## src/rtl/dispatch_defs.vh

```
// ============================================================================
//  File        : dispatch_defs.vh
//  Description : Shared definitions for dmux4_dispatcher. Holds the holding
//                register state encodings and the default data word width.
//                Included once by dmux4_dispatcher_pkg.
//  Revision    : 1.0  initial release
// ============================================================================
`ifndef DISPATCH_DEFS_VH
`define DISPATCH_DEFS_VH

`define DISPATCH_STATE_EMPTY   1'b0
`define DISPATCH_STATE_FULL    1'b1
`define DISPATCH_WIDTH_DEFAULT 16

`endif

```

## src/rtl/dmux4_dispatcher_pkg.sv

```systemverilog
// ============================================================================
//  Module      : dmux4_dispatcher_pkg
//  Description : Shared types and helpers for dmux4_dispatcher.
//                state_t  - holding register state (EMPTY / FULL)
//                rr_next  - round-robin pointer advance, 3 wraps to 0
//  Revision    : 1.0  initial release
// ============================================================================
`default_nettype none

`include "dispatch_defs.vh"

package dmux4_dispatcher_pkg;

  typedef enum logic [0:0] {
    EMPTY = `DISPATCH_STATE_EMPTY,
    FULL  = `DISPATCH_STATE_FULL
  } state_t;

  localparam int c_WIDTH_DEFAULT = `DISPATCH_WIDTH_DEFAULT;

  // Two-bit add wraps naturally from 3 back to 0.
  function automatic logic [1:0] rr_next(input logic [1:0] rr);
    return rr + 2'd1;
  endfunction

endpackage

`default_nettype wire

```

## src/rtl/dmux4_dispatcher_dmux4way.sv

```systemverilog
// ============================================================================
//  Module      : DMux4Way
//  Description : One-input, four-output demultiplexer. i_in is routed to the
//                output selected by i_sel; the other outputs are 0.
//  Ports       : i_in   - input bit
//                i_sel  - 2-bit select (0->o_a, 1->o_b, 2->o_c, 3->o_d)
//                o_a..o_d - demultiplexed outputs
//  Revision    : 1.0  initial release
// ============================================================================
`default_nettype none

module DMux4Way (
  input  logic       i_in,
  input  logic [1:0] i_sel,
  output logic       o_a,
  output logic       o_b,
  output logic       o_c,
  output logic       o_d
);

  assign o_a = i_in & (i_sel == 2'd0);
  assign o_b = i_in & (i_sel == 2'd1);
  assign o_c = i_in & (i_sel == 2'd2);
  assign o_d = i_in & (i_sel == 2'd3);

endmodule

`default_nettype wire

```

## src/rtl/dmux4_dispatcher.sv

```systemverilog
// ============================================================================
//  Module      : dmux4_dispatcher
//  Description : Single-entry holding register that dispatches each accepted
//                word to one of four downstream channels. Channels are chosen
//                round-robin, or from in_dest when DMUX4_DISPATCHER_DEST_EN is
//                defined. Sustains one word per cycle when the target channel
//                is ready; counts delivered words (16-bit, wrapping).
//  Config macro: DMUX4_DISPATCHER_DEST_EN - adds in_dest, channel = in_dest
//  Ports       : clk       - clock, rising edge
//                reset     - synchronous active-high reset
//                in_data   - upstream word       in_valid - upstream valid
//                in_ready  - word accepted this cycle
//                in_dest   - destination channel (DEST_EN builds only)
//                out_data  - held word, shared by all channels
//                out_valid - one-hot channel valid
//                out_ready - per-channel ready
//                count     - number of words delivered
//  Revision    : 1.0  initial release
// ============================================================================
`default_nettype none

module dmux4_dispatcher
  import dmux4_dispatcher_pkg::*;
#(
  parameter int WIDTH = c_WIDTH_DEFAULT
) (
  input  logic             clk,
  input  logic             reset,
  input  logic [WIDTH-1:0] in_data,
  input  logic             in_valid,
  output logic             in_ready,
`ifdef DMUX4_DISPATCHER_DEST_EN
  input  logic [1:0]       in_dest,
`endif
  output logic [WIDTH-1:0] out_data,
  output logic [3:0]       out_valid,
  input  logic [3:0]       out_ready,
  output logic [15:0]      count
);

  state_t           r_state;
  state_t           w_state_next;
  logic [WIDTH-1:0] r_data;
  logic [1:0]       r_ch;
  logic [1:0]       r_rr;
  logic [15:0]      r_count;

  logic             w_full;
  logic             w_transfer;
  logic             w_deliver;
  logic [1:0]       w_ch_new;

  assign w_full = (r_state == FULL);

  // Reset masks both handshakes so a held word is dropped silently and
  // nothing new is taken while reset is asserted.
  assign in_ready   = ~reset & (~w_full | out_ready[r_ch]);
  assign w_transfer = in_valid & in_ready;
  assign w_deliver  = w_full & out_ready[r_ch] & ~reset;

`ifdef DMUX4_DISPATCHER_DEST_EN
  assign w_ch_new = in_dest;
`else
  assign w_ch_new = r_rr;
`endif

  always_comb begin
    w_state_next = r_state;
    case (r_state)
      EMPTY:   if (w_transfer) w_state_next = FULL;
      FULL:    if (w_deliver && !w_transfer) w_state_next = EMPTY;
      default: w_state_next = EMPTY;
    endcase
  end

  always_ff @(posedge clk) begin
    if (reset) begin
      r_state <= EMPTY;
      r_data  <= '0;
      r_ch    <= 2'd0;
      r_rr    <= 2'd0;
      r_count <= 16'd0;
    end else begin
      r_state <= w_state_next;
      if (w_transfer) begin
        r_data <= in_data;
        r_ch   <= w_ch_new;
      end
`ifdef DMUX4_DISPATCHER_DEST_EN
      // Destination mode: the round-robin pointer is parked at 0.
      r_rr <= 2'd0;
`else
      if (w_transfer) r_rr <= rr_next(r_rr);
`endif
      if (w_deliver) r_count <= r_count + 16'd1;
    end
  end

  // Valid is gated by reset so a word held when reset arrives is never
  // presented downstream.
  DMux4Way u_valid_dmux (
    .i_in  (w_full & ~reset),
    .i_sel (r_ch),
    .o_a   (out_valid[0]),
    .o_b   (out_valid[1]),
    .o_c   (out_valid[2]),
    .o_d   (out_valid[3])
  );

  assign out_data = r_data;
  assign count    = r_count;

endmodule

`default_nettype wire

```

## config.mk

```make
export PLATFORM = asap7
export DESIGN_NAME = dmux4_dispatcher
export DESIGN_NICKNAME = d
export VERILOG_FILES = /design/src/rtl/dmux4_dispatcher_pkg.sv /design/src/rtl/dmux4_dispatcher_dmux4way.sv /design/src/rtl/dmux4_dispatcher.sv
export VERILOG_INCLUDE_DIRS = /design/src /design/src/rtl
export SDC_FILE = /design/constraint.sdc
export NUM_CORES = 1
export LEC_CHECK = 0
export ABC_CLOCK_PERIOD_IN_PS = 245
export BUFFER_PORTS_ARGS = -buffer_cell BUFx2_ASAP7_75t_R
export CAP_MARGIN = 20
export CELL_PAD_IN_SITES_DETAIL_PLACEMENT = 1
export CELL_PAD_IN_SITES_GLOBAL_PLACEMENT = 2
export CORE_ASPECT_RATIO = 1.1
export CORE_MARGIN = 1
export CORE_UTILIZATION = 32
export CORNER = BC
export CTS_BUF_LIST = BUFx16f_ASAP7_75t_R
export DETAILED_ROUTE_END_ITERATION = 10
export GPL_ROUTABILITY_DRIVEN = 0
export PLACE_DENSITY_LB_ADDON = 0.1
export SLEW_MARGIN = 5
export SYNTH_ARGS = -nofsm -noshare
export SYNTH_HDL_FRONTEND = slang
export SYNTH_SLANG_ARGS = --single-unit
```

## constraint.sdc

```tcl
# times in ps, capacitances in fF
create_clock -name clk -period 245 [get_ports clk]
set_input_delay 0 -clock clk [delete_from_list [all_inputs] [get_ports clk]]
set_output_delay 0 -clock clk [all_outputs]
set_load 1 [all_outputs]
```

==> flow_summary.toml, run 1 <==
[status]
run_status = "finished clean"

[timing]
max_slew_margin = 0.7261
report.final.hold_viol_count = 0
min_period_over_period = 0.8657
skew_ps = 1.630
final_period_minus_worst_setup_slack_ps = 212.1
setup_total_negative_slack_ps = 0
worst_slew_pin_slew_ps = 87.65
finalSetupViolations = 0
grt_setup_unrepaired = "false"
achievable-frequency_ghz = 4.715
slew_violations = 0

[layout]
synthToLayoutAreaGrowth_pct = 35.79
drive_gt1_frac = 0.4847
finish.cell_count_without_fillers = 363
finalCoreUtilization = 0.4492
diodes = 0
post_layout_net_count = 318

[power_and_ir_drop]
worst_vdd_ir_v = 0.003833
power.leakage_nw = 22.19
power_density_nw_per_um2 = 17070

[place]
dpl.hpwl_um = 411
dpl.cell_count = 322
io_buffers = 59

[clock_tree]
cts.clk_slew.worst_paths_ps = 8
cts_htree_levels = 2
postCtsSetupBuffers = 0
tritoncts_clock_tree = "done"
post_cts.resized_instances = 0
cts.root.buffer_cell = "BUFx16f_ASAP7_75t_R"
numClockSinks = 37
hold_buffers = 34
cts_inserted_buffers = 5
clock_latency_of_the_later_clocked_register_in_the_worst_skew_pair_ps = 31
clock_tree.buffer_depth = 2

[setup_path]
criticalPathCategory = "reg -> reg"
rrSetupSlack_ps = 33
critPathCaptureType = "flip-flop"
ff2ff_path_depth = 6
worstPathRequired_ps = 266
rr_startpoint = "r_ch[0]"
regToRegEndpoint = "r_rr[0]"
slowest_stage = "DFFHQNx1_ASAP7_75t_R"
sequence_of_cells_on_the_critical_path = "NAND2x1 > OA211x2 > OAI21x1 > AND3x1 > BUFx3 > OA21x2"
cp-endpoint = "r_rr[0]"
critical_path.max_fanout = 19
timing.critical_path.arrival_ps = 234
worstSetupStartpoint = "r_ch[0]"
critical_path.startpoint_type = "flip-flop"
critPathMaxStageDelay_ps = 56

[yosys]
post-synth-top-area-cell = "DFFHQNx1_ASAP7_75t_R"
asyncSetResetFlopFracSynth = 0
synth_largest_type_area_fraction = 0.4190
post_synth.cell_area_avg_um2 = 0.1232
yosysWarnings = 1
post_synth_instance_area_um2 = 25.75
synth.distinct_cells = 26
netlist_instances = 209
ys_top_cells_by_count = "INVx1_ASAP7_75t_R (41), DFFHQNx1_ASAP7_75t_R (37), OA211x2_ASAP7_75t_R (23)"
ys_ff_latch = 37
ys_seq_area_frac = 0.4190
synth_most_common_cell = "INVx1_ASAP7_75t_R"
ys_dominant_reg_cell = "DFFHQNx1_ASAP7_75t_R"
post_synth_main_area_contributors = "DFFHQNx1_ASAP7_75t_R (42%), OA211x2_ASAP7_75t_R (10%), INVx1_ASAP7_75t_R (7.0%)"
postSynthNetCount = 232

[grt]
grt_util_m3 = 0.1279
gr-usage-all-layers = 0.06143
first_global_vias = 2218
overflow = 0
grt_max_degree = 22
m2_usage = 0.1158
grt_first_pass_wirelength_um = 969
global_route.usage.m4 = 0.03063
busiest_layer = "M3"

[floorplanning]
top_level_ports = 60
floorplan.core_area_um2 = 77.83
die_area_um2 = 120.4
floorplan.rows = 34
effective_utilization_at_floorplan = 0.3308
chipHeight_um = 11.41
die_w_um = 10.55

[min_path]
hold_class = "in -> reg"

[detailed_routing]
initialDrtViolationCount = 51
wl_per_cell_um = 1.601
routed_via_density = 5.813
post-route-drc-count = 0
drt.antenna.violating_nets = 0
dr.pass1.iters = 3
routed_wirelength_um = 581
dr_total_vias = 2110

[job]
maxCapViolations = 0
==> power breakdown <==
group | internal, mW | switching (mW) | leakage [nW]
Combinational | 0.0364 | 0.0320 | 14.5
Sequential | 0.241 | 0.00429 | 6.05
Clock | 0.188 | 0.0954 | 1.68
==> worst max-delay path, delay by kind of cell, from the launching register on <==
| kind | cells | cell delay, ps |
|---|---|---|
| compound gates | 3 | 87 |
| buf+inv | 1 | 26 |
| simple gates | 2 | 29 |
| flops | 1 | 56 |
==> flip-flops by register name, summed over array words and instances (netlist names) <==
name,count
count,16
out_data,16
r_ch,2
r_rr,2
r_state,1
==> area by class of cell <==
cell class              count  area, um^2
fillers                   551       42.87
clock inverters             2      0.1021
well taps                  68       1.983
flip-flops and latches     37       10.79
clock buffers               5       1.604
repair buffers             96       7.042
inverters                  41       1.793
multi-input cells         114       11.65
==> placed cells by master, fill, tap and decap left out, types with 2 or more instances in the layout <==
cell	instances
AND2x2_ASAP7_75t_R	3
AND3x1_ASAP7_75t_R	13
AO21x1_ASAP7_75t_R	18
BUFx16f_ASAP7_75t_R	5
BUFx2_ASAP7_75t_R	93
BUFx3_ASAP7_75t_R	3
DFFHQNx1_ASAP7_75t_R	37
INVx1_ASAP7_75t_R	42
NAND2x1_ASAP7_75t_R	9
NOR2x1_ASAP7_75t_R	2
OA211x2_ASAP7_75t_R	23
OA21x2_ASAP7_75t_R	3
OAI21x1_ASAP7_75t_R	9
OR2x2_ASAP7_75t_R	4
OR3x1_ASAP7_75t_R	9
OR4x1_ASAP7_75t_R	4
OR4x2_ASAP7_75t_R	3
OR5x1_ASAP7_75t_R	5
XNOR2x1_ASAP7_75t_R	2
==> per-stage QoR <==
stage / setup slack (ps) / instance area (um^2) / hold slack, ps / power (mW)
floorplan: 53.37 / 25.75 / 3.580 / 0.2906
global placement: 33.88 / 30.78 / 15.39 / 0.3076
detailed placement: 31.53 / 30.78 / 15.59 / 0.3076
CTS: 34.64 / 34.96 / 1.004 / 0.6010
global route: 27.50 / 34.96 / 1.167 / 0.6116
finish: 32.90 / 34.96 / 0.9543 / 0.5969
==> per-layer routing <==
layer,vias to the layer above,wire [um]
M7,-,0
M6,0,0
M5,0,30
M4,43,48
M3,109,288
M2,1090,214
M1,868,-
==> worst min path at each step <==
stage                           from           to  depth (start not counted)
final                       in_valid      r_state                          3
after global routing        in_valid      r_state                          3
after CTS                   in_valid      r_state                          3
after detailed placement  in_data[5]  out_data[5]                          2
after global placement    in_data[6]  out_data[6]                          2
after floorplan           in_data[0]  out_data[0]                          1
==> cell families after synthesis <==
group / count (synthesis) / share of synthesized area
simple gates: 57 / 0.2101
flops: 37 / 0.4190
compound gates: 54 / 0.2225
xor+xnor: 3 / 0.01982
buf+inv: 58 / 0.1285
Power figures use the tool's default switching activity.
==> inputs of run 2 (changes only) <==
--- a/config.mk
+++ b/config.mk
@@ -18,6 +18,7 @@
 export CTS_BUF_LIST = BUFx16f_ASAP7_75t_R
 export DETAILED_ROUTE_END_ITERATION = 10
 export GPL_ROUTABILITY_DRIVEN = 0
+export HOLD_SLACK_MARGIN = 2.0
 export PLACE_DENSITY_LB_ADDON = 0.1
 export SLEW_MARGIN = 5
 export SYNTH_ARGS = -nofsm -noshare
==> constraint.sdc (replaced) <==
# times in ps, capacitances in fF
create_clock -name clk -period 245 [get_ports clk]
set_input_delay 61.25 -clock clk [delete_from_list [all_inputs] [get_ports clk]]
set_output_delay 61.25 -clock clk [all_outputs]
set_load 1 [all_outputs]
==> flow_summary.toml, run 2 (synthesis results as in run 1) <==
[status]
run_status = "finished clean"

[power_and_ir_drop]
p_switching_mw = 0.1290
switching_share = 0.2195
pwr-share-seq = 0.417
power.leakage_nw = 21.19
worst_vdd_ir_v = 0.005012
power_density_nw_per_um2 = 17800
clock_power_share = 0.482
final_total_power_mw = 0.5876
power.internal_mw = 0.4586
power.share.combinational = 0.101

[grt]
grt_first_pass_wirelength_um = 894
gr-usage-all-layers = 0.05659
grt_max_degree = 20
first_global_vias = 2096
overflow = 0

[clock_tree]
post_cts.resized_instances = 0
cts_htree_levels = 2
hold_buffers = 0
cts_inserted_buffers = 5
cts.root.buffer_cell = "BUFx16f_ASAP7_75t_R"
tritoncts_clock_tree = "done"
clock_latency_of_the_later_clocked_register_in_the_worst_skew_pair_ps = 31
postCtsSetupBuffers = 0
clock_tree.buffer_depth = 2
numClockSinks = 37
cts.clk_slew.worst_paths_ps = 8

[min_path]
worstHoldEndpoint = "out_data[14]"
hold_class = "in -> reg"
hp-start = "in_data[14]"
hold_depth = 2

[setup_path]
rrSetupSlack_ps = 41
path_buf_inv = 1
sequence_of_cells_on_the_critical_path = "NAND2x1 > OA211x2 > OAI21x1 > AND2x2 > BUFx2"
slowest_stage = "DFFHQNx1_ASAP7_75t_R"
regToRegEndpoint = "out_data[4]"
number_of_cells_on_the_critical_path = 5
critPathCaptureType = "output pin"
criticalPathCategory = "reg -> out"
critPathTopFamily = "flip-flops"
ff2ff_path_depth = 6
critPathMaxStageDelay_ps = 56
critical_path.max_fanout = 9
critical_path.startpoint_type = "flip-flop"
rr_startpoint = "r_ch[0]"
timing.critical_path.arrival_ps = 169
worstPathRequired_ps = 184

[timing]
setup_total_negative_slack_ps = 0
hold_slack_final_ps = 43.18
skew_ps = 1.326
slew_violations = 0
achievable-frequency_ghz = 4.351
finalSetupViolations = 0
max_slew_margin = 0.7659
worst_slew_pin_slew_ps = 74.92
final_critical_path_setup_slack_ps = 15.16
report.final.hold_viol_count = 0
min_period_over_period = 0.9381
grt_setup_unrepaired = "false"
final_period_minus_worst_setup_slack_ps = 229.8

[floorplanning]
chipHeight_um = 11.41
floorplan.rows = 34
die_area_um2 = 120.4
top_level_ports = 60
floorplan.core_area_um2 = 77.83
effective_utilization_at_floorplan = 0.3308
die_w_um = 10.55

[detailed_routing]
routed-wl-m4_um = 45
routed_via_density = 5.848
wl_m2_um = 193
initialDrtViolationCount = 32
m3RoutedLength_um = 265
post-route-drc-count = 0
dr.pass1.iters = 4
wl_per_cell_um = 1.600
routed_wirelength_um = 536
drt.antenna.violating_nets = 0
dr_total_vias = 1959

[layout]
finalCoreUtilization = 0.4241
drive_gt1_frac = 0.4307
post-route-cell-area_um2 = 33.01
fillCellCount = 550
final_cell_mix = "BUFx2_ASAP7_75t_R (59), INVx1_ASAP7_75t_R (42), DFFHQNx1_ASAP7_75t_R (37), OA211x2_ASAP7_75t_R (23), AO21x1_ASAP7_75t_R (18)"
diodes = 0
finish.cell_count_without_fillers = 335
synthToLayoutAreaGrowth_pct = 28.20
post_layout_net_count = 290
layout.cells.most_common = "BUFx2_ASAP7_75t_R"

[place]
dpl-instance-area_um2 = 31.30
dpl.cell_count = 328
preCtsSetupSlack_ps = 23.15
io_buffers = 59
dpl.hpwl_um = 408.8

[job]
maxCapViolations = 0
run 2: changes by cell type in the layout (fill, tap and decap cells not counted):
| cell | before | now |
|---|---|---|
| BUFx2_ASAP7_75t_R | 93 | 59 |
| BUFx3_ASAP7_75t_R | 3 | 9 |
run 2: worst register-to-register path, stage by stage, from the launching register on:
cell and delay [ps]:
DFFHQNx1_ASAP7_75t_R 56, NAND2x1_ASAP7_75t_R 10, OA211x2_ASAP7_75t_R 29, BUFx3_ASAP7_75t_R 21, OA21x2_ASAP7_75t_R 36, OA211x2_ASAP7_75t_R 34
AO21x1_ASAP7_75t_R 16
run 2: how the worst max path moves through the flow:
stage	startpoint	to	slack (ps)
after floorplan	reset	in_ready	19
after global placement	out_ready[0]	r_rr[0]	23
after detailed placement	out_ready[0]	r_rr[0]	23
after CTS	r_ch[0]	in_ready	12
after global routing	r_ch[0]	in_ready	9
final	r_ch[0]	in_ready	15
run 2: final cells by class:
cell class	instances	area, um^2	share of cell area
tap	68	1.983	0.06007
clock inverter	2	0.1021	0.003092
clock buffer	5	1.604	0.04859
inverter	41	1.793	0.05433
multi-input combinational	114	11.65	0.3529
sequential	37	10.79	0.3269
timing repair buffer	68	5.088	0.1542
run 2: routing by layer:
metal,global-route usage,up-vias,share of wire
M7,0,-,0
M6,0,0,0
M5,0.02746,0,0.058
M4,0.02861,42,0.084
M3,0.1146,87,0.49
M2,0.1060,1018,0.36
M1,-,812,-
run 2: power groups by stage:
| stage | clock network, mW | registers [mW] | logic, mW |
|---|---|---|---|
| after floorplan | 0 | 0.249 | 0.0413 |
| after global placement | 0 | 0.250 | 0.0600 |
| after detailed placement | 0 | 0.250 | 0.0600 |
| after CTS | 0.288 | 0.245 | 0.0602 |
| after global routing | 0.294 | 0.245 | 0.0631 |
| final | 0.283 | 0.245 | 0.0592 |
